The PDK used here is ASAP7 with modified .lib files: the timing, capacitance and power values were changed, while the .lef, .gds and wire RC files are unchanged. All results below are for the modified .lib, and differ from what the original PDK gives.

## src/rtl/qn_readout_pkg.sv

```systemverilog
// Shared constants, state encoding and field widths for the tube readout master.
// Latency: none; this package holds declarations only.
// Backpressure: not applicable.
package qn_readout_pkg;

  localparam logic [15:0] FILLER_WORD   = 16'hFFFF;
  localparam logic [3:0]  CHAMBER3_CODE = 4'h3;
  localparam logic [3:0]  CHAMBER4_CODE = 4'h4;
  localparam int          SLOTS         = 32;

  localparam int TIME_W  = 8;
  localparam int INDEX_W = 3;
  localparam int SLOT_W  = 5;

  typedef enum logic [2:0] {
    IDLE       = 3'd0,
    CLK_HI     = 3'd1,
    CLK_LO     = 3'd2,
    WAIT_VALID = 3'd3,
    DECODE     = 3'd4,
    PRESENT    = 3'd5
  } state_t;

  // Event position of a tube: chamber 4 occupies slots 16..31, side B the upper 8 of each chamber.
  function automatic logic [SLOT_W-1:0] slot_of(input logic chamber, input logic side,
                                                input logic [INDEX_W-1:0] index);
    return {chamber, side, index};
  endfunction

endpackage

```

## src/rtl/tube_readout_master_sync2.sv

```systemverilog
// Two-flop synchroniser for a single asynchronous level.
// Latency: 2 clk cycles from d to q.
// Backpressure: none; samples every cycle.
module sync2 (
  input  logic clk,
  input  logic rst_n,
  input  logic d,
  output logic q
);

  logic meta;

  // Shift the asynchronous level through two flops to settle metastability.
  always_ff @(posedge clk or negedge rst_n) begin
    if (!rst_n) begin
      meta <= 1'b0;
      q    <= 1'b0;
    end else begin
      meta <= d;
      q    <= meta;
    end
  end

endmodule

```

## src/rtl/tube_readout_master.sv

```systemverilog
// Strobes the tube FIFO read port, decodes each word into a hit and checks it against the 32-slot event order.
// Latency: best case one hit per CLK_HI_CYC + CLK_LO_CYC + 4 clk50 cycles (strobe, wait, decode, present).
// Backpressure: while hit_valid waits for hit_ready no new strobe is issued. Option: TUBE_READOUT_SKIP_ZERO_EN drops time-0 hits.
module tube_readout_master
  import qn_readout_pkg::*;
#(
  parameter int CLK_HI_CYC      = 4,
  parameter int CLK_LO_CYC      = 4,
  parameter int VALID_TIMEOUT   = 64,
  parameter int WORDS_PER_EVENT = 32
) (
  input  logic                clk50,
  input  logic                rst_n,
  input  logic                enable,
  output logic                rd_clk,
  output logic                rd_en,
  input  logic                rd_empty,
  input  logic                rd_valid,
  input  logic [15:0]         otube,
  output logic                hit_valid,
  input  logic                hit_ready,
  output logic [TIME_W-1:0]   hit_time,
  output logic                hit_chamber,
  output logic                hit_side,
  output logic [INDEX_W-1:0]  hit_index,
  output logic [SLOT_W-1:0]   hit_slot,
  output logic                event_done,
  output logic [15:0]         event_count,
  output logic                seq_err,
  output logic                timeout_err,
  output logic [7:0]          dup_count
);

  localparam int                CNT_W     = 16;
  localparam logic [SLOT_W-1:0] LAST_SLOT = SLOT_W'(WORDS_PER_EVENT - 1);

  state_t             state;
  logic [CNT_W-1:0]   cnt;
  logic [15:0]        word_q;
  logic [15:0]        prev_word;
  logic [SLOT_W-1:0]  exp_slot;
  logic               rd_empty_s;
  logic               rd_valid_s;

  logic               dec_ok;
  logic               dec_chamber;
  logic               dec_side;
  logic [INDEX_W-1:0] dec_index;
  logic [SLOT_W-1:0]  dec_slot;

  assign rd_en = enable;

  sync2 u_sync_empty (.clk(clk50), .rst_n(rst_n), .d(rd_empty), .q(rd_empty_s));
  sync2 u_sync_valid (.clk(clk50), .rst_n(rst_n), .d(rd_valid), .q(rd_valid_s));

  // Split the captured name byte into chamber / side / index and the event slot it maps to.
  always_comb begin
    dec_ok      = 1'b0;
    dec_chamber = 1'b0;
    if (word_q[3:0] == CHAMBER3_CODE) begin
      dec_ok = 1'b1;
    end else if (word_q[3:0] == CHAMBER4_CODE) begin
      dec_ok      = 1'b1;
      dec_chamber = 1'b1;
    end
    dec_side  = word_q[4];
    dec_index = word_q[7:5];
    dec_slot  = slot_of(dec_chamber, dec_side, dec_index);
  end

  // Read sequencer: strobe, wait for the latch, decode, then hold the hit until it is taken.
  always_ff @(posedge clk50 or negedge rst_n) begin
    if (!rst_n) begin
      state       <= IDLE;
      cnt         <= '0;
      word_q      <= '0;
      prev_word   <= FILLER_WORD;
      exp_slot    <= '0;
      rd_clk      <= 1'b0;
      hit_valid   <= 1'b0;
      hit_time    <= '0;
      hit_chamber <= 1'b0;
      hit_side    <= 1'b0;
      hit_index   <= '0;
      hit_slot    <= '0;
      event_done  <= 1'b0;
      event_count <= '0;
      seq_err     <= 1'b0;
      timeout_err <= 1'b0;
      dup_count   <= '0;
    end else begin
      event_done  <= 1'b0;
      seq_err     <= 1'b0;
      timeout_err <= 1'b0;
      case (state)
        IDLE: begin
          if (enable && !rd_empty_s && !hit_valid) begin
            state  <= CLK_HI;
            rd_clk <= 1'b1;
            cnt    <= '0;
          end
        end
        CLK_HI: begin
          if (cnt == CNT_W'(CLK_HI_CYC - 1)) begin
            state  <= CLK_LO;
            rd_clk <= 1'b0;
            cnt    <= '0;
          end else begin
            cnt <= cnt + 1'b1;
          end
        end
        CLK_LO: begin
          if (cnt == CNT_W'(CLK_LO_CYC - 1)) begin
            state <= WAIT_VALID;
            cnt   <= '0;
          end else begin
            cnt <= cnt + 1'b1;
          end
        end
        WAIT_VALID: begin
          // The bus is stable while the valid latch is held, so one capture is enough.
          if (rd_valid_s) begin
            word_q <= otube;
            state  <= DECODE;
          end else if (cnt == CNT_W'(VALID_TIMEOUT - 1)) begin
            timeout_err <= 1'b1;
            state       <= IDLE;
          end else begin
            cnt <= cnt + 1'b1;
          end
        end
        DECODE: begin
          if (word_q == FILLER_WORD) begin
            state <= IDLE;
          end else if (!dec_ok) begin
            seq_err <= 1'b1;
            state   <= IDLE;
          end else begin
            // Out-of-order words are still delivered; the expected slot follows the data.
            if (dec_slot != exp_slot) begin
              seq_err  <= 1'b1;
              exp_slot <= dec_slot;
            end
            if ((word_q == prev_word) && (dup_count != 8'hFF)) begin
              dup_count <= dup_count + 1'b1;
            end
            prev_word   <= word_q;
            hit_time    <= word_q[15:8];
            hit_chamber <= dec_chamber;
            hit_side    <= dec_side;
            hit_index   <= dec_index;
            hit_slot    <= dec_slot;
`ifdef TUBE_READOUT_SKIP_ZERO_EN
            // Tube did not fire: account for the slot but do not present it.
            if (word_q[15:8] == '0) begin
              exp_slot <= dec_slot + 1'b1;
              if (dec_slot == LAST_SLOT) begin
                event_done  <= 1'b1;
                event_count <= event_count + 1'b1;
              end
              state <= IDLE;
            end else begin
              hit_valid <= 1'b1;
              state     <= PRESENT;
            end
`else
            hit_valid <= 1'b1;
            state     <= PRESENT;
`endif
          end
        end
        PRESENT: begin
          if (hit_ready) begin
            hit_valid <= 1'b0;
            exp_slot  <= hit_slot + 1'b1;
            if (hit_slot == LAST_SLOT) begin
              event_done  <= 1'b1;
              event_count <= event_count + 1'b1;
            end
            state <= IDLE;
          end
        end
        default: state <= IDLE;
      endcase
    end
  end

endmodule

```

## config.mk

```make
export PLATFORM = asap7
export DESIGN_NAME = tube_readout_master
export DESIGN_NICKNAME = d
export VERILOG_FILES = /design/src/rtl/qn_readout_pkg.sv /design/src/rtl/tube_readout_master_sync2.sv /design/src/rtl/tube_readout_master.sv
export SDC_FILE = /design/constraint.sdc
export NUM_CORES = 1
export LEC_CHECK = 0
export BUFFER_PORTS_ARGS = -buffer_cell BUFx2_ASAP7_75t_R
export CAP_MARGIN = 30
export CORE_AREA = 1 1 10.9 20.9
export CORNER = TC
export CTS_BUF_LIST = BUFx4_ASAP7_75t_R
export CTS_CLUSTER_SIZE = 10
export DETAILED_ROUTE_END_ITERATION = 16
export DIE_AREA = 0 0 11.9 21.9
export SLEW_MARGIN = 20
export SYNTH_ARGS = -nofsm -noshare
export SYNTH_HDL_FRONTEND = slang
export SYNTH_SLANG_ARGS = --single-unit
export TC_NLDM_LIB_FILES = /design/modified/asap7sc7p5t_AO_RVT_TT_nldm_211120.lib /design/modified/asap7sc7p5t_INVBUF_RVT_TT_nldm_220122.lib /design/modified/asap7sc7p5t_OA_RVT_TT_nldm_211120.lib /design/modified/asap7sc7p5t_SIMPLE_RVT_TT_nldm_211120.lib /design/modified/asap7sc7p5t_SEQ_RVT_TT_nldm_220123.lib
```

## constraint.sdc

```tcl
# times in ps, capacitances in fF
create_clock -name clk50 -period 410 [get_ports clk50]
set_input_delay 20.5 -clock clk50 [delete_from_list [all_inputs] [get_ports clk50]]
set_output_delay 20.5 -clock clk50 [all_outputs]
set_load 1 [all_outputs]
```

## asap7_excerpts/config.mk

```make
# Some lines of asap7/config.mk
# A value set with ?= is a default, which the design's own settings replace.
export DONT_USE_CELLS          = *x1p*_ASAP7* *xp*_ASAP7*
export DONT_USE_CELLS          += SDF* ICG*
export MIN_ROUTING_LAYER       ?= M2
export MIN_CLK_ROUTING_LAYER   ?= M4
export MAX_ROUTING_LAYER       ?= M7
```

## asap7_excerpts/tech.lef

```lef
# Some lines of asap7/lef/asap7_tech_1x_201209.lef
LAYER M1
  TYPE ROUTING ;
  DIRECTION VERTICAL ;
  PITCH 0.036 ;
  WIDTH 0.018 ;
END M1
LAYER M2
  TYPE ROUTING ;
  DIRECTION HORIZONTAL ;
  WIDTH 0.018 ;
  PITCH 0.045 0.036 ;
END M2
LAYER M3
  TYPE ROUTING ;
  DIRECTION VERTICAL ;
  PITCH 0.036 ;
  WIDTH 0.018 ;
END M3
LAYER M4
  TYPE ROUTING ;
  DIRECTION HORIZONTAL ;
  PITCH 0.048 ;
  WIDTH 0.024 ;
END M4
LAYER M5
  TYPE ROUTING ;
  DIRECTION VERTICAL ;
  PITCH 0.048 ;
  WIDTH 0.024 ;
END M5
LAYER M6
  TYPE ROUTING ;
  DIRECTION HORIZONTAL ;
  PITCH 0.064 ;
  WIDTH 0.032 ;
END M6
LAYER M7
  TYPE ROUTING ;
  DIRECTION VERTICAL ;
  PITCH 0.064 ;
  WIDTH 0.032 ;
  TYPE ROUTING ;
  DIRECTION VERTICAL ;
END M7
# Some lines of asap7/lef/asap7sc7p5t_28_R_1x_220121a.lef
SITE asap7sc7p5t
  CLASS CORE ;
  SIZE 0.054 BY 0.270 ;
END asap7sc7p5t
```

## asap7_excerpts/setRC.tcl

```tcl
# Some lines of asap7/setRC.tcl
# Resistance in kohm and capacitance in fF, per um of wire. Final timing uses extracted values instead.
set_layer_rc -layer M2 -resistance 4.62311E-02 -capacitance 1.84542E-01
set_layer_rc -layer M3 -resistance 3.63251E-02 -capacitance 1.53955E-01
set_layer_rc -layer M4 -resistance 2.03083E-02 -capacitance 1.89434E-01
set_layer_rc -layer M5 -resistance 1.93005E-02 -capacitance 1.71593E-01
set_layer_rc -layer M6 -resistance 1.18619E-02 -capacitance 1.76146E-01
set_layer_rc -layer M7 -resistance 1.25311E-02 -capacitance 1.47030E-01
set_wire_rc -signal -resistance 3.23151E-02 -capacitance 1.73323E-01
set_wire_rc -clock -resistance 5.13971E-02 -capacitance 1.44549E-01
```

## asap7_excerpts/modified/cells.lib

```liberty
/* modified .lib (not the original values) */
/* An excerpt, not the whole library; the values are the modified ones that the flow read. Cells:
   for some kinds of gate, the type with the most instances after synthesis (run 1). It also covers
   part of the worst setup path after layout (run 1). Some of that path's arcs have their delay
   table, with only the index points near the path's slews and loads. Of an arc's conditions, only
   those that set its delay on the path are kept. The other tables are samples, cut to their first
   index points. All files have the units and conditions of the first. Everything else is left out.
   */
/* /design/modified/asap7sc7p5t_AO_RVT_TT_nldm_211120.lib (modified) */
library (asap7sc7p5t_AO_RVT_TT_nldm_211120) {
  delay_model : table_lookup;
  capacitive_load_unit (1,ff);
  leakage_power_unit : "1pW";
  time_unit : "1ps";
  voltage_unit : "1V";
  nom_voltage : 0.7;
  lu_table_template (delay_template_7x7_x1) {
    variable_1 : input_net_transition;
    variable_2 : total_output_net_capacitance;
  }
  power_lut_template (power_template_7x7_x1) {
    variable_1 : input_transition_time;
    variable_2 : total_output_net_capacitance;
  }
  cell (AOI21x1_ASAP7_75t_R) {
    area : 0.11664;
    leakage_power () {
      value : 151.081;
    }
    pin (Y) {
      direction : output;
      function : "(!A1 * !B) + (!A2 * !B)";
      timing () {
        related_pin : "A1";
        timing_sense : negative_unate;
        timing_type : combinational;
        cell_rise (delay_template_7x7_x1) {
          index_1 ("5, 10");
          index_2 ("0.36, 0.72");
          values ( \
            "8.79967, 10.4453", \
            "10.1429, 11.7729" \
          );
        }
      }
      internal_power () {
        related_pin : "B";
        when : "(!A1 * !A2)";
        rise_power (power_template_7x7_x1) {
          index_1 ("5, 10, 20");
          index_2 ("0.36, 0.72, 1.44");
          values ( \
            "0.17756, 0.180323, 0.183694", \
            "0.173538, 0.176975, 0.180083", \
            "0.173355, 0.173312, 0.174391" \
          );
        }
      }
    }
    pin (A1) {
      direction : input;
      capacitance : 0.823265;
      rise_capacitance : 0.813134;
      fall_capacitance : 0.823265;
    }
    pin (A2) {
      direction : input;
      capacitance : 0.712834;
      rise_capacitance : 0.712834;
      fall_capacitance : 0.712224;
    }
    pin (B) {
      direction : input;
      capacitance : 0.839434;
      rise_capacitance : 0.839434;
      fall_capacitance : 0.837976;
    }
  }
}
/* /design/modified/asap7sc7p5t_INVBUF_RVT_TT_nldm_220122.lib (modified) */
library (asap7sc7p5t_INVBUF_RVT_TT_nldm_211120) {
  lu_table_template (delay_template_7x7_x1) {
    variable_1 : input_net_transition;
    variable_2 : total_output_net_capacitance;
  }
  cell (BUFx2_ASAP7_75t_R) {
    area : 0.0729;
    leakage_power () {
      value : 143.247;
    }
    pin (Y) {
      direction : output;
      function : "A";
    }
    pin (A) {
      direction : input;
      capacitance : 0.534279;
      rise_capacitance : 0.534279;
      fall_capacitance : 0.53423;
    }
  }
  cell (BUFx3_ASAP7_75t_R) {
    area : 0.08748;
    pin (Y) {
      direction : output;
      function : "A";
      timing () {
        related_pin : "A";
        timing_sense : positive_unate;
        timing_type : combinational;
        cell_fall (delay_template_7x7_x1) {
          index_1 ("10, 20, 40, 80");
          index_2 ("2.88, 5.76");
          values ( \
            "19.7437, 23.3507", \
            "23.2669, 26.8539", \
            "29.3353, 33.0412", \
            "37.7353, 41.6574" \
          );
        }
      }
    }
    pin (A) {
      direction : input;
      capacitance : 0.62959;
      rise_capacitance : 0.62959;
      fall_capacitance : 0.629566;
    }
  }
  cell (INVx1_ASAP7_75t_R) {
    area : 0.04374;
    leakage_power () {
      value : 33.2532;
    }
    pin (Y) {
      direction : output;
      function : "!A";
      timing () {
        related_pin : "A";
        timing_sense : negative_unate;
        timing_type : combinational;
        cell_rise (delay_template_7x7_x1) {
          index_1 ("5, 10, 20");
          index_2 ("0.72, 1.44");
          values ( \
            "10.2226, 14.5651", \
            "12.8751, 17.1915", \
            "17.1579, 22.5975" \
          );
        }
      }
    }
    pin (A) {
      direction : input;
      capacitance : 0.657124;
      rise_capacitance : 0.657124;
      fall_capacitance : 0.656826;
    }
  }
}
/* /design/modified/asap7sc7p5t_OA_RVT_TT_nldm_211120.lib (modified) */
library (asap7sc7p5t_OA_RVT_TT_nldm_211120) {
  lu_table_template (delay_template_7x7_x1) {
    variable_1 : input_net_transition;
    variable_2 : total_output_net_capacitance;
  }
  cell (OA21x2_ASAP7_75t_R) {
    area : 0.10206;
    leakage_power () {
      value : 165.374;
    }
    pin (Y) {
      direction : output;
      function : "(A1 * B) + (A2 * B)";
      timing () {
        related_pin : "A1";
        timing_sense : positive_unate;
        timing_type : combinational;
        cell_rise (delay_template_7x7_x1) {
          index_1 ("5, 10, 20");
          index_2 ("1.44, 2.88, 5.76");
          values ( \
            "22.0866, 25.9483, 32.6509", \
            "23.6792, 27.5382, 34.2325", \
            "27.1454, 30.9459, 37.652" \
          );
        }
      }
    }
    pin (A1) {
      direction : input;
      capacitance : 0.482575;
      rise_capacitance : 0.476016;
      fall_capacitance : 0.482575;
    }
    pin (A2) {
      direction : input;
      capacitance : 0.508855;
      rise_capacitance : 0.508014;
      fall_capacitance : 0.508855;
    }
    pin (B) {
      direction : input;
      capacitance : 0.498209;
      rise_capacitance : 0.498209;
      fall_capacitance : 0.491647;
    }
  }
}
/* /design/modified/asap7sc7p5t_SIMPLE_RVT_TT_nldm_211120.lib (modified) */
library (asap7sc7p5t_SIMPLE_RVT_TT_nldm_211120) {
  lu_table_template (delay_template_7x7_x1) {
    variable_1 : input_net_transition;
    variable_2 : total_output_net_capacitance;
  }
  power_lut_template (power_template_7x7_x1) {
    variable_1 : input_transition_time;
    variable_2 : total_output_net_capacitance;
  }
  cell (AND2x2_ASAP7_75t_R) {
    area : 0.08748;
    leakage_power () {
      value : 134.807;
    }
    pin (Y) {
      direction : output;
      function : "(A * B)";
      timing () {
        related_pin : "A";
        timing_sense : positive_unate;
        timing_type : combinational;
        cell_rise (delay_template_7x7_x1) {
          index_1 ("5, 10, 20");
          index_2 ("1.44, 2.88, 5.76");
          values ( \
            "34.1416, 40.4373, 51.3754", \
            "36.2698, 42.5465, 53.5267", \
            "40.3259, 46.5918, 57.5441" \
          );
        }
      }
    }
    pin (A) {
      direction : input;
      capacitance : 0.347995;
      rise_capacitance : 0.347995;
      fall_capacitance : 0.338474;
    }
    pin (B) {
      direction : input;
      capacitance : 0.378952;
      rise_capacitance : 0.378738;
      fall_capacitance : 0.378952;
    }
  }
  cell (MAJx2_ASAP7_75t_R) {
    area : 0.13122;
    leakage_power () {
      value : 151.414;
    }
    pin (Y) {
      direction : output;
      function : "(A * B) + (A * C) + (B * C)";
      timing () {
        related_pin : "A";
        timing_sense : positive_unate;
        timing_type : combinational;
        cell_rise (delay_template_7x7_x1) {
          index_1 ("5, 10, 20");
          index_2 ("1.44, 2.88, 5.76");
          values ( \
            "24.8594, 29.2706, 36.7606", \
            "26.5516, 30.9541, 38.4436", \
            "30.2623, 34.6476, 42.1362" \
          );
        }
      }
    }
    pin (A) {
      direction : input;
      capacitance : 0.442237;
      rise_capacitance : 0.441968;
      fall_capacitance : 0.442237;
    }
    pin (B) {
      direction : input;
      capacitance : 0.834505;
      rise_capacitance : 0.82789;
      fall_capacitance : 0.834505;
    }
    pin (C) {
      direction : input;
      capacitance : 0.709667;
      rise_capacitance : 0.709667;
      fall_capacitance : 0.709052;
    }
  }
  cell (NAND2x1_ASAP7_75t_R) {
    area : 0.08748;
    leakage_power () {
      value : 103.096;
    }
    pin (Y) {
      direction : output;
      function : "(!A) + (!B)";
    }
    pin (A) {
      direction : input;
      capacitance : 1.0595;
      rise_capacitance : 1.0595;
      fall_capacitance : 1.02075;
    }
    pin (B) {
      direction : input;
      capacitance : 1.05965;
      rise_capacitance : 1.05806;
      fall_capacitance : 1.05965;
    }
  }
  cell (NAND2x2_ASAP7_75t_R) {
    area : 0.1458;
    pin (Y) {
      direction : output;
      function : "(!A) + (!B)";
      timing () {
        related_pin : "A";
        timing_sense : negative_unate;
        timing_type : combinational;
        cell_fall (delay_template_7x7_x1) {
          index_1 ("20, 40");
          index_2 ("1.44, 2.88");
          values ( \
            "16.9436, 20.9852", \
            "21.0433, 26.0532" \
          );
        }
      }
    }
    pin (A) {
      direction : input;
      capacitance : 2.05659;
      rise_capacitance : 2.05659;
      fall_capacitance : 1.97687;
    }
    pin (B) {
      direction : input;
      capacitance : 2.18229;
      rise_capacitance : 2.18081;
      fall_capacitance : 2.18229;
    }
  }
  cell (NOR2x1_ASAP7_75t_R) {
    area : 0.08748;
    leakage_power () {
      value : 82.8834;
    }
    pin (Y) {
      direction : output;
      function : "(!A * !B)";
    }
    pin (A) {
      direction : input;
      capacitance : 0.801088;
      rise_capacitance : 0.770994;
      fall_capacitance : 0.801088;
    }
    pin (B) {
      direction : input;
      capacitance : 0.813744;
      rise_capacitance : 0.813744;
      fall_capacitance : 0.811768;
    }
  }
  cell (NOR2x2_ASAP7_75t_R) {
    area : 0.1458;
    pin (Y) {
      direction : output;
      function : "(!A * !B)";
      timing () {
        related_pin : "B";
        timing_sense : negative_unate;
        timing_type : combinational;
        cell_rise (delay_template_7x7_x1) {
          index_1 ("20, 40, 80");
          index_2 ("1.44, 2.88, 5.76");
          values ( \
            "16.9024, 21.7736, 29.6313", \
            "21.5189, 27.8742, 38.0106", \
            "27.3515, 36.0827, 49.8696" \
          );
        }
      }
    }
    pin (A) {
      direction : input;
      capacitance : 1.54463;
      rise_capacitance : 1.49011;
      fall_capacitance : 1.54463;
    }
    pin (B) {
      direction : input;
      capacitance : 1.64066;
      rise_capacitance : 1.64066;
      fall_capacitance : 1.63482;
    }
  }
  cell (OR4x1_ASAP7_75t_R) {
    area : 0.10206;
    leakage_power () {
      value : 55.9609;
    }
    pin (Y) {
      direction : output;
      function : "(A) + (B) + (C) + (D)";
    }
    pin (A) {
      direction : input;
      capacitance : 0.417322;
      rise_capacitance : 0.417322;
      fall_capacitance : 0.414749;
    }
    pin (B) {
      direction : input;
      capacitance : 0.386298;
      rise_capacitance : 0.378752;
      fall_capacitance : 0.386298;
    }
    pin (C) {
      direction : input;
      capacitance : 0.383444;
      rise_capacitance : 0.37592;
      fall_capacitance : 0.383444;
    }
    pin (D) {
      direction : input;
      capacitance : 0.397062;
      rise_capacitance : 0.388354;
      fall_capacitance : 0.397062;
    }
  }
  cell (OR5x1_ASAP7_75t_R) {
    area : 0.11664;
    pin (Y) {
      direction : output;
      function : "(A) + (B) + (C) + (D) + (E)";
      timing () {
        related_pin : "B";
        timing_sense : positive_unate;
        timing_type : combinational;
        cell_fall (delay_template_7x7_x1) {
          index_1 ("10, 20, 40");
          index_2 ("0.72, 1.44, 2.88");
          values ( \
            "66.5659, 73.8802, 85.5369", \
            "69.9824, 77.3042, 88.9733", \
            "77.0486, 84.2685, 95.9278" \
          );
        }
      }
      timing () {
        related_pin : "C";
        timing_sense : positive_unate;
        timing_type : combinational;
        cell_fall (delay_template_7x7_x1) {
          index_1 ("20, 40, 80");
          index_2 ("0.72, 1.44, 2.88");
          values ( \
            "74.3205, 81.6251, 93.3425", \
            "80.5361, 87.8794, 99.5601", \
            "90.8058, 98.3765, 110.41" \
          );
        }
      }
    }
    pin (A) {
      direction : input;
      capacitance : 0.361663;
      rise_capacitance : 0.361663;
      fall_capacitance : 0.360708;
    }
    pin (B) {
      direction : input;
      capacitance : 0.328767;
      rise_capacitance : 0.320709;
      fall_capacitance : 0.328767;
    }
    pin (C) {
      direction : input;
      capacitance : 0.327604;
      rise_capacitance : 0.319315;
      fall_capacitance : 0.327604;
    }
    pin (D) {
      direction : input;
      capacitance : 0.328045;
      rise_capacitance : 0.319929;
      fall_capacitance : 0.328045;
    }
    pin (E) {
      direction : input;
      capacitance : 0.354161;
      rise_capacitance : 0.345456;
      fall_capacitance : 0.354161;
    }
  }
  cell (TIEHIx1_ASAP7_75t_R) {
    area : 0.04374;
    leakage_power () {
      value : 0.508563;
    }
    pin (H) {
      direction : output;
      function : "1";
    }
  }
  cell (XNOR2x2_ASAP7_75t_R) {
    area : 0.16038;
    leakage_power () {
      value : 231.806;
    }
    pin (Y) {
      direction : output;
      function : "(A * B) + (!A * !B)";
      timing () {
        related_pin : "B";
        timing_sense : negative_unate;
        timing_type : combinational;
        when : "!A";
        cell_rise (delay_template_7x7_x1) {
          index_1 ("20, 40");
          index_2 ("1.44, 2.88");
          values ( \
            "30.7589, 33.8658", \
            "35.4089, 38.5129" \
          );
        }
      }
      internal_power () {
        related_pin : "B";
        when : "!A";
        rise_power (power_template_7x7_x1) {
          index_1 ("5, 10");
          index_2 ("1.44, 2.88");
          values ( \
            "0.367268, 0.373147", \
            "0.364299, 0.369934" \
          );
        }
      }
    }
    pin (A) {
      direction : input;
      capacitance : 0.758671;
      rise_capacitance : 0.755347;
      fall_capacitance : 0.758671;
    }
    pin (B) {
      direction : input;
      capacitance : 0.733471;
      rise_capacitance : 0.733471;
      fall_capacitance : 0.651901;
    }
  }
}
/* /design/modified/asap7sc7p5t_SEQ_RVT_TT_nldm_220123.lib (modified) */
library (asap7sc7p5t_SEQ_RVT_TT_nldm_220123) {
  lu_table_template (delay_template_7x7) {
    variable_1 : input_net_transition;
    variable_2 : total_output_net_capacitance;
  }
  power_lut_template (passive_power_template_7x1) {
    variable_1 : input_transition_time;
  }
  cell (DFFASRHQNx1_ASAP7_75t_R) {
    area : 0.37908;
    leakage_power () {
      value : 282.784;
    }
    pin (QN) {
      direction : output;
      function : "IQN";
      timing () {
        related_pin : "CLK";
        timing_sense : non_unate;
        timing_type : rising_edge;
        cell_fall (delay_template_7x7) {
          index_1 ("20, 40");
          index_2 ("0.72, 1.44, 2.88");
          values ( \
            "70.5838, 77.7568, 88.9366", \
            "77.5431, 84.7247, 95.9079" \
          );
        }
      }
    }
    pin (CLK) {
      direction : input;
      capacitance : 0.472157;
      rise_capacitance : 0.472157;
      fall_capacitance : 0.470318;
      internal_power () {
        when : "(!D * !RESETN * !SETN * !QN)";
        rise_power (passive_power_template_7x1) {
          index_1 ("5, 10");
          values ( \
            "0.160208, 0.158465" \
          );
        }
      }
    }
    pin (D) {
      direction : input;
      capacitance : 0.572913;
      rise_capacitance : 0.572913;
      fall_capacitance : 0.56993;
    }
    pin (RESETN) {
      direction : input;
      capacitance : 0.754586;
      rise_capacitance : 0.754586;
      fall_capacitance : 0.75207;
    }
    pin (SETN) {
      direction : input;
      capacitance : 1.10104;
      rise_capacitance : 1.09878;
      fall_capacitance : 1.10104;
    }
    ff (IQN,IQNN) {
      clear : "!SETN";
      clocked_on : "CLK";
      next_state : "!D";
      preset : "!RESETN";
    }
  }
}
```

# results with the modified .lib
; The excerpt's cells in the synthesized netlist (run 1)
[synth_cell_usage]
columns = lib_cell, count, area_um2
row1 = DFFASRHQNx1, 102, 38.666
row2 = INVx1, 58, 2.537
row3 = BUFx2, 49, 3.572
row4 = XNOR2x2, 35, 5.613
row5 = AOI21x1, 32, 3.732
row6 = NAND2x1, 27, 2.362
row7 = NOR2x1, 24, 2.100
row8 = AND2x2, 23, 2.012
row9 = OA21x2, 18, 1.837
row10 = OR4x1, 13, 1.327
row11 = OR5x1, 10, 1.166
row12 = BUFx3, 3, 0.262
row13 = NAND2x2, 1, 0.146
row14 = NOR2x2, 1, 0.146
row15 = MAJx2, 1, 0.131
row16 = TIEHIx1, 1, 0.044
row17 = types not in the excerpt (15), 107, 10.862
row18 = all cells, 505, 76.516

; Worst setup path after layout (run 1), arc by arc
; Loads are pin plus wire capacitance. Wire resistance can move a delay away from a plain table lookup.
[layout_launch]
kind = reg-to-reg
launch_clk_at_ps = 63.9
[layout_arcs]
columns = lib_cell, arc, edges, wire_delay_in_ps, in_slew_ps, fanout, load_cap_fF, cell_delay_ps
row1 = DFFASRHQNx1, CLK to QN, rise to fall, 0.0, 29.6, 2, 1.07, 77.4
row2 = OR4x1, D to Y, fall to fall, 0.0, 29.5, 3, 2.99, 84.0
row3 = NOR2x2, B to Y, fall to rise, 0.3, 48.7, 2, 2.64, 28.4
row4 = NAND2x2, A to Y, rise to fall, 0.2, 34.9, 2, 1.23, 19.3
row5 = OR5x1, C to Y, fall to fall, 0.1, 21.4, 1, 0.73, 74.8
row6 = BUFx3, A to Y, fall to fall, 0.1, 25.7, 6, 3.10, 25.1
row7 = OR5x1, B to Y, fall to fall, 0.3, 11.9, 2, 1.42, 74.3
row8 = XNOR2x2, B to Y, fall to rise, 0.2, 35.3, 1, 0.65, 32.6
[layout_path_end]
t_arrival_ps = 481.1
t_required_ps = 455.9
slack_ps = -25.2

# results with the modified .lib
==> results of run 1 <==
## layer usage
| layer | track usage, % | vias to the layer above | part of all wire, % |
|---|---|---|---|
| M7 | 0 | - | 0 |
| M6 | 0 | 0 | 0 |
| M5 | 1.60 | 0 | 1.6 |
| M4 | 2.26 | 24 | 7.9 |
| M3 | 14.5 | 219 | 52 |
| M2 | 16.0 | 2960 | 38 |
| M1 | - | 2063 | - |
## report_power, final
group	switching (mW)	internal [mW]
combinational	0.228	0.257
sequential	0.0528	0.210
clock	0.110	0.0394
total	0.391	0.506
## Yosys cell counts, types with 5 or more instances
library cell | number | share of area (%)
AND2x2 | 23 | 2.6
AO21x1 | 22 | 2.5
XNOR2x2 | 35 | 7.3
AND5x1 | 6 | 0.91
OA21x2 | 18 | 2.4
BUFx2 | 49 | 4.7
OR5x1 | 10 | 1.5
NOR2x1 | 24 | 2.7
OA211x2 | 5 | 0.76
NAND2x1 | 27 | 3.1
OR3x1 | 13 | 1.5
AND4x1 | 13 | 1.7
OR4x1 | 13 | 1.7
OR2x2 | 7 | 0.80
AOI21x1 | 32 | 4.9
DFFASRHQNx1 | 102 | 51
OAI21x1 | 13 | 2.0
AND3x1 | 19 | 2.2
INVx1 | 58 | 3.3
## state kept, by name, indices dropped and copies added, names as in the netlist
signal,count
hit_slot,3
hit_index,2
event_count,16
state,3
timeout_err,1
u_sync_valid.meta,1
dup_count,8
u_sync_valid.q,1
event_done,1
u_sync_empty.meta,1
rd_clk,1
cnt,16
u_sync_empty.q,1
prev_word,16
word_q,16
seq_err,1
hit_time,8
hit_valid,1
exp_slot,5
## worst register-to-register path, stage by stage (launching register included)
cell and delay (ps):
DFFASRHQNx1 77, OR4x1 84, NOR2x2 29, NAND2x2 20
OR5x1 75, BUFx3 25, OR5x1 75, XNOR2x2 33
## cell families after synthesis
logic type,share of synthesized area (%)
simple gates,19.8
buf+inv,8.33
flops,50.5
compound gates,13.2
xor+xnor,7.98
fa+ha+maj,0.171
other cells,0.0572
## final cells by class
type                            count  area (um^2)
Clock inverter                      7        0.671
Tap cell                          146         4.26
Clock buffer                        9        0.919
Tie cell                          102         4.46
Inverter                           58         2.54
Fill cell                        1057         94.2
Multi-Input combinational cell    292         32.0
Timing Repair Buffer              201         16.0
Sequential cell                   102         38.7
## repair_timing
action                                  in CTS  in global routing
hold buffers                                51                  0
endpoints found under the setup margin      21                 27
hold endpoints to repair                    55                  0
pin swaps                                   22                 17
resized for setup                            5                  2
setup buffers                                7                  3
## placed cells by master (no fill, tap or decap), types with 3 or more instances in the layout
cell / netlist / routed
BUFx2: 49 / 119
DFFASRHQNx1: 102 / 102
TIEHIx1: 1 / 102
BUFx3: 3 / 79
INVx1: 58 / 58
XNOR2x2: 35 / 35
AOI21x1: 32 / 32
NAND2x1: 27 / 26
NOR2x1: 24 / 23
AND2x2: 23 / 21
AO21x1: 22 / 21
OA21x2: 18 / 18
AND3x1: 19 / 18
OR4x1: 13 / 13
OAI21x1: 13 / 13
OR3x1: 13 / 13
AND4x1: 13 / 12
OR5x1: 10 / 10
BUFx4: 0 / 9
OR2x2: 7 / 7
AND5x1: 6 / 5
OA211x2: 5 / 5
INVx5: 0 / 4
INVx4: 0 / 3
BUFx6f: 0 / 3
## metrics by stage
step	total power [mW]	instances	area (um^2)	hold WS (ps)	utilization [%]
floorplan	0.601	606	81.0	-12.3	-
global placement	0.715	844	93.2	23.1	48.1
finish	0.897	917	99.5	6.01	51.4
detailed placement	0.719	844	93.2	23.2	48.1
CTS	0.902	918	99.4	4.57	51.3
global route	0.945	917	99.5	3.61	51.4
## final timing paths
check	start	end	slack, ps	depth (start not counted)
max	hit_index[0]	event_count[15]	-25	7
min	hit_ready	hit_valid	6	4
max reg2reg	hit_index[0]	event_count[15]	-25	7
min reg2reg	u_sync_empty.meta	u_sync_empty.q	57	1
max in group asynchronous	rst_n	word_q[13]	299	5
min in group asynchronous	rst_n	prev_word[6]	8	4
==> metrics, run 1 <==
largest net degree at the start of global routing=37; num ports=70; Vias=5266; CP cell instances=OR4x1, NOR2x2, NAND2x2, OR5x1, BUFx3, OR5x1, XNOR2x2; max-cap check violation count=0; status=finished, violations left; Layout Nets=788; cts bufs inserted=9; DRC viols=0; Seq/Total Area, Yosys=50.5%; #FFs+latches synth=102; Max Freq=2300 MHz; first-pass GRT wire length=2380 um; antenna viol nets, final=0; ant diodes=0; asr flop ratio synth=100%; Mean Syn Cell Area=0.152 um^2; largest fanout on the critical path=6; Clk Latency, worst-skew pair=66 ps; M2 WL=539 um; core area=194 um^2; failing checks=negative setup slack; Crit Path Class=reg -> reg; GPL Wtd Cong=0.538; vias in the first global route=5025; Slew headroom=47.0%; # port buffers=69; Cell Area, Synth=76.5 um^2; 1st-iter DRT viols=98; Yosys warnings=1; Max Slew Vio Count=0; max incr delay on CP=84 ps; CP max-delay cell=OR4x1; All-Layer GR Usage=7.03%; clock skew=6.07 ps; Worst path top cell family by delay=simple AND/OR/NAND/NOR gates; Setup crit end kind=flop; Finish-stage setup viols=20; Worst setup SP type=flop; dominant synthesized flop cell=DFFASRHQNx1; DR WL M3=747 um; GRT Residual Overflow=0; Reg clk slew, reported paths=31 ps; clock sinks=102; Power Density=9010 mW/mm^2; Die Width=11.9 um; Initial Utilization=39.5%; CTS Buffer Depth=2; Area growth, synth to finish=30.1%; final wirelength=1420 um; Worst Max-Slew Pin Slew=170 ps; Syn Inst Count=505; setup slack after layout=-25.2 ps; Die Area=261 um^2; layout cell share with drive strength beyond 1=41.2%; die height=21.9 um; Most Frequent Cell on Critical Path=OR5x1; M4 WL=113 um; CTS tree=built; row cnt=73; Via-to-Cell Ratio=5.74; worst hold path class=in -> reg; Buf/Inv on CP=1; Root Driver=BUFx4; WL/cell=1.55 um; RSZ-0062 raised after global routing=true; Post-Place Worst Slack=-33.0 ps; CP required=456 ps; Tcrit/Tclk final=106%; Arr. time, crit path=481 ps; drt first pass iters=4; worst vdd rail ir drop=0.00261 V; Fin. Hold Viols=0; LEAKAGE=73.1 nW; setup TNS=-189 ps; unique cell type count in the Yosys netlist=31; Final min period=435 ps; # H-tree levels=3; HPWL Detailed=1050 um
(Power assumes the default switching activity.)
==> run 2, diff against run 1 <==
--- a/config.mk
+++ b/config.mk
@@ -16,5 +16,7 @@
 export SLEW_MARGIN = 20
 export SYNTH_ARGS = -nofsm -noshare
 export SYNTH_HDL_FRONTEND = slang
+export SYNTH_HIERARCHICAL = 1
+export SYNTH_MINIMUM_KEEP_SIZE = 0
 export SYNTH_SLANG_ARGS = --single-unit
 export TC_NLDM_LIB_FILES = /design/modified/asap7sc7p5t_AO_RVT_TT_nldm_211120.lib /design/modified/asap7sc7p5t_INVBUF_RVT_TT_nldm_220122.lib /design/modified/asap7sc7p5t_OA_RVT_TT_nldm_211120.lib /design/modified/asap7sc7p5t_SIMPLE_RVT_TT_nldm_211120.lib /design/modified/asap7sc7p5t_SEQ_RVT_TT_nldm_220123.lib
# results with the modified .lib
==> run 2 against run 1 <==
Net effect:
- the run still ends with negative setup slack unresolved
- sequential power shrank 5%
- maximum frequency shrank 9.6%
- sequential share of layout area shrank 0.94 points
- total power shrank 5.4%
- largest cell class unchanged
==> metrics, run 2 <==
setup slack after layout=-71.3 ps; largest fanout on the critical path=4; Worst setup SP type=flop; die height=21.9 um; WL/cell=1.55 um; Vias=5263; cts bufs inserted=9; most frequent cells in the layout=BUFx2, DFFASRHQNx1, TIEHIx1; max-cap check violation count=0; Max Slew Vio Count=0; first-pass GRT wire length=2390 um; Die Width=11.9 um; area of the multi-input gates=33.1 um^2; Most Frequent Cell on Critical Path=OR5x1; antenna viol nets, final=0; Layout Nets=801; RSZ-0062 raised after global routing=true; status=finished, violations left; most frequent cell after synthesis=DFFASRHQNx1; Die Area=261 um^2; CTS Buffer Depth=2; Reg clk slew, reported paths=30 ps; DR WL M3=746 um; dominant synthesized flop cell=DFFASRHQNx1; drt first pass iters=3; Crit Path Class=reg -> reg; Power Density=8320 mW/mm^2; worst-case reg-to-reg path depth=6; Final min period=481 ps; clock sinks=102; LEAKAGE=78.5 nW; CP required=453 ps; clock skew=6.29 ps; Root Driver=BUFx4; CP max-delay cell=OR5x1; setup TNS=-793 ps; Arr. time, crit path=524 ps; worst hold path class=in -> reg; largest net degree at the start of global routing=39; Max Freq=2080 MHz; Cell Area, Synth=76.7 um^2; final wirelength=1440 um; DRC viols=0; Seq/Total Area, Yosys=50.4%; HPWL Detailed=1110 um; Slew headroom=43.8%; num ports=70; Post-synth top cells=DFFASRHQNx1, INVx1, BUFx2; Via-to-Cell Ratio=5.66; failing checks=negative setup slack; CTS tree=built; M4 WL=114 um; max incr delay on CP=90 ps; post-synth top area share=50.4%; Setup crit end kind=flop; All-Layer GR Usage=7.03%; Cells on Worst Hold Path=4; Tcrit/Tclk final=117%; Final Non-Filler Cells=930; asr flop ratio synth=100%; core area=194 um^2; top cells by area, synth=DFFASRHQNx1, XNOR2x2, BUFx2, AOI21x1, INVx1; # H-tree levels=3; Area growth, synth to finish=32.9%; layout cell share with drive strength beyond 1=43.1%; worst vdd rail ir drop=0.00291 V; Fin. Hold Viols=0; Finish-stage setup viols=35; Syn Inst Count=504; Yosys warnings=34; CP cell instances=OR5x1, OR5x1, OR5x1, OR4x1, BUFx3, XNOR2x2; Worst Max-Slew Pin Slew=180 ps; vias in the first global route=5057; 1st-iter DRT viols=58; # port buffers=69; ant diodes=0; Clk Latency, worst-skew pair=64 ps; Mean Syn Cell Area=0.152 um^2; row cnt=73; Initial Utilization=39.6%; GRT Residual Overflow=0; GPL Wtd Cong=0.530; Power, Total=849 uW; commonest non-fill, non-tap cell in the layout=BUFx2; leading area contributor after synthesis=DFFASRHQNx1; M2 WL=563 um; Reg area=38.7 um^2; Inst Count DP=858; #FFs+latches synth=102; fillers=1052; unique cell type count in the Yosys netlist=30
-- run 2: cell types whose count changed in the layout (fill, tap and decap cells not counted), moves of 5 or more --
cell     previous run  this run
OAI21x1            13        18
BUFx3              79        94
OR3x1              13        20
XOR2x2              2         7
OR2x2               7         2
AND2x4              2        10
NAND2x1            26        21
-- run 2: cell type report --
class	count	share of cell area, %
Tap cell	146	4.17
Sequential cell	102	37.9
Inverter	59	2.64
Clock buffer	11	1.10
Tie cell	102	4.37
Multi-Input combinational cell	291	32.5
Timing Repair Buffer	214	16.9
Clock inverter	5	0.400
-- run 2: report_power, final --
part / total [mW] / switching [mW] / internal (mW) / leakage, nW
registers: 0.251 / 0.0498 / 0.201 / 15.9
clock network: 0.143 / 0.0993 / 0.0440 / 1.68
logic: 0.454 / 0.216 / 0.239 / 60.9
total: 0.849 / 0.365 / 0.484 / 78.5
-- run 2: worst paths after layout --
check	startpoint	to	slack [ps]
max reg2reg	hit_slot[4]	event_count[14]	-71
min	otube[8]	word_q[8]	3
max in group asynchronous	rst_n	hit_time[7]	294
min in group asynchronous	rst_n	prev_word[12]	7
max	hit_slot[4]	event_count[14]	-71
min reg2reg	event_count[15]	event_count[15]	66
-- run 2: metrics by stage --
stage          worst slack [ps]  cell area, um^2  utilization [%]  hold slack [ps]
6_report                  -71.3              102             52.7             3.29
3_5_place_dp              -81.2             95.4             49.3             23.2
5_1_grt                   -85.3              102             52.7            0.479
2_1_floorplan             -94.6             81.9                -            -12.3
4_1_cts                   -72.9              101             52.2            0.254
3_3_place_gp              -74.7             95.4             49.3             23.1
-- run 2: cell families after synthesis --
kind of cell,synth area share [%]
xor gates and xnor gates,9.63
adders and majority gates,0.171
DFF,50.4
AOI/OAI and AO/OA,12.4
and+or+nand+nor,19.0
other,0.171
buffers and inverters,8.23
-- run 2: metal layers --
layer | up-vias | global-route usage (%) | share of wire (%)
M1 | 2076 | - | -
M2 | 2955 | 16.6 | 39
M3 | 209 | 14.5 | 52
M4 | 23 | 1.85 | 7.9
M5 | 0 | 1.36 | 1.3
M6 | 0 | 0 | 0
M7 | - | 0 | 0
-- run 2: what timing repair did --
item / 4_1_cts / 5_1_grt
hold buffers: 40 / 8
pin swaps: 25 / 14
hold endpoints to repair: 53 / 8
setup endpoints to repair: 34 / 39
setup buffers: 6 / 2
resized for setup: 11 / 4
gates cloned: 1 / 0
-- run 2: worst max-delay path: cells and delay by family (launching register included) --
family / cells / cell delay (ps)
AND/OR/NAND/NOR: 4 / 335
XOR/XNOR: 1 / 26
buffers and inverters: 1 / 24
flip-flops: 1 / 77
==> run 3, diff against run 2 <==
--- a/config.mk
+++ b/config.mk
@@ -7,12 +7,14 @@
 export LEC_CHECK = 0
 export BUFFER_PORTS_ARGS = -buffer_cell BUFx2_ASAP7_75t_R
 export CAP_MARGIN = 30
-export CORE_AREA = 1 1 10.9 20.9
+export CORE_AREA = 1 1 10.4 19.8
 export CORNER = TC
 export CTS_BUF_LIST = BUFx4_ASAP7_75t_R
 export CTS_CLUSTER_SIZE = 10
 export DETAILED_ROUTE_END_ITERATION = 16
-export DIE_AREA = 0 0 11.9 21.9
+export DIE_AREA = 0 0 11.4 20.8
+export PLACE_DENSITY = 0.67
+export SETUP_SLACK_MARGIN = 30.0
 export SLEW_MARGIN = 20
 export SYNTH_ARGS = -nofsm -noshare
 export SYNTH_HDL_FRONTEND = slang
# results with the modified .lib
==> run 3 against run 2 <==
Net effect:
- the flow still finishes with violations (negative setup slack)
- critical path depth up 1
- worst setup slack better by 3.4 ps
- sequential power hardly changed
- clock-buffer cell count is 1 lower
- first-iteration DRC count increased by 36%
- clock power shrank 7%
- global-route usage grew 0.91 points
- hold slack improved by 0.80 ps
- register-to-register slack improved by 3 ps
- clock skew shrank 1.4 ps
- final cell count down 1.4%
- die area shrank 9.0%
==> metrics, run 3 (synthesized netlist as in run 2, its figures left out) <==
All-Layer GR Usage=7.93%; Arr. time, crit path=521 ps; drt first pass iters=3; worst vdd rail ir drop=0.00261 V; max-cap check violation count=0; Worst Max-Slew Pin Slew=157 ps; fin util=58.4%; Crit Path Class=reg -> reg; failing checks=negative setup slack; final wirelength=1520 um; Net Sw Frac=43.1%; Finish-stage setup viols=35; antenna viol nets, final=0; Reg-to-Reg End=event_count[12]; Clk Latency, worst-skew pair=63 ps; Layout Nets=796; Final Non-Filler Cells=917; fillers=933; clock skew=4.92 ps; GPL Wtd Cong=0.547; Sw Pwr=358 uW; layout cell share with drive strength beyond 1=42.5%; Area growth, synth to finish=32.4%; Buf/Inv on CP=1; hold_sp=otube[12]; Seq pwr share=30.2%; Cells on Worst Hold Path=4; Setup crit end kind=flop; 1st-iter DRT viols=79; num ports=70; Hold WS=4.09 ps; LEAKAGE=79.1 nW; Die Area=237 um^2; hold path endpoint=word_q[12]; Worst setup SP type=flop; DRC viols=0; Max Freq=2090 MHz; row cnt=69; max incr delay on CP=87 ps; Fin. Hold Viols=0; Final min period=478 ps; Slew headroom=50.8%; CP cell instances=OR5x1, OR5x1, OR5x1, BUFx3, OR3x1, NOR2x1, XNOR2x2; core area=174 um^2; Max Slew Vio Count=0; Most Frequent Cell on Critical Path=OR5x1; Power, Total=831 uW; Tcrit/Tclk final=117%; Initial Utilization=44.1%; vias in the first global route=5332; Reg clk slew, reported paths=27 ps; CTS Buffer Depth=2; Root Driver=BUFx4; HPWL Detailed=1150 um; largest fanout on the critical path=3; r2r setup slk=-68 ps; die height=20.8 um; Reg area=38.7 um^2; Die Width=11.4 um; most frequent cells in the layout=BUFx2, DFFASRHQNx1, TIEHIx1; CTS tree=built; WL/cell=1.66 um; # H-tree levels=3; largest net degree at the start of global routing=37; commonest non-fill, non-tap cell in the layout=BUFx2; RSZ-0062 raised after global routing=true; Power Density=8180 mW/mm^2; setup slack after layout=-67.8 ps; cts bufs inserted=9; Cell Area, Placed=94.5 um^2; clock sinks=102; ant diodes=0; status=finished, violations left; FF-to-FF Start=hit_index[1]; # port buffers=69; CP max-delay cell=OR5x1; Via-to-Cell Ratio=5.86; Inst Count DP=840; worst hold path class=in -> reg; GRT Residual Overflow=0; fin area=102 um^2; worst-case reg-to-reg path depth=7; area of the multi-input gates=33.3 um^2; Vias=5371; Internal=472 uW; CP required=454 ps; first-pass GRT wire length=2470 um; Comb power frac=53.7%; Worst path top cell family by delay=simple AND/OR/NAND/NOR gates; clock share of power=16.1%
==> run 3: timing repair <==
item	in CTS	in global routing
hold buffers	41	1
cloned	0	2
pin swaps	35	21
endpoints found under the setup margin	46	47
gates resized for setup	10	5
setup buffers	10	7
hold endpoints to repair	55	1
==> run 3: metal layers <==
metal / routed length (um) / GRT usage (%)
M2: 484 / 14.9
M4: 85 / 1.46
M7: 0 / 0
M5: 50 / 2.61
M6: 0 / 0
M3: 901 / 19.1
==> run 3: how the worst max path moves through the flow <==
stage                       startpoint  cells past startpoint              end
after floorplan           hit_index[1]                      7  event_count[15]
after global placement    hit_index[1]                      6  event_count[15]
after detailed placement  hit_index[1]                      6  event_count[15]
after CTS                  hit_slot[4]                      7  event_count[12]
after global routing      hit_index[1]                      7  event_count[12]
final                     hit_index[1]                      7  event_count[12]
==> run 3: layout make-up <==
class,instances,area share [%]
clock buffer,10,1.00
tap,138,3.96
clock inverter,6,0.330
sequential,102,38.1
timing repair buffer,208,16.8
inverter,59,2.65
multi-input combinational,292,32.8
tie,102,4.39
==> run 3: tightest hold or removal path: stages <==
cell	delay (ps)
BUFx2	15
BUFx2	17
BUFx2	16
AO21x1	21
==> run 3: metrics by stage <==
stage	TNS (ps)	setup WS (ps)
6_report	-1127	-67.8
3_5_place_dp	-936	-70.7
4_1_cts	-1015	-71.6
5_1_grt	-1588	-79.7
3_3_place_gp	-754	-63.0
2_1_floorplan	-1307	-94.6
==> run 3: power groups by stage <==
| stage | registers (mW) | clock network (mW) | logic [mW] |
|---|---|---|---|
| 2_1_floorplan | 0.263 | 0 | 0.287 |
| 3_3_place_gp | 0.254 | 0 | 0.408 |
| 3_5_place_dp | 0.256 | 0 | 0.415 |
| 4_1_cts | 0.252 | 0.136 | 0.433 |
| 5_1_grt | 0.256 | 0.142 | 0.471 |
| 6_report | 0.251 | 0.133 | 0.446 |
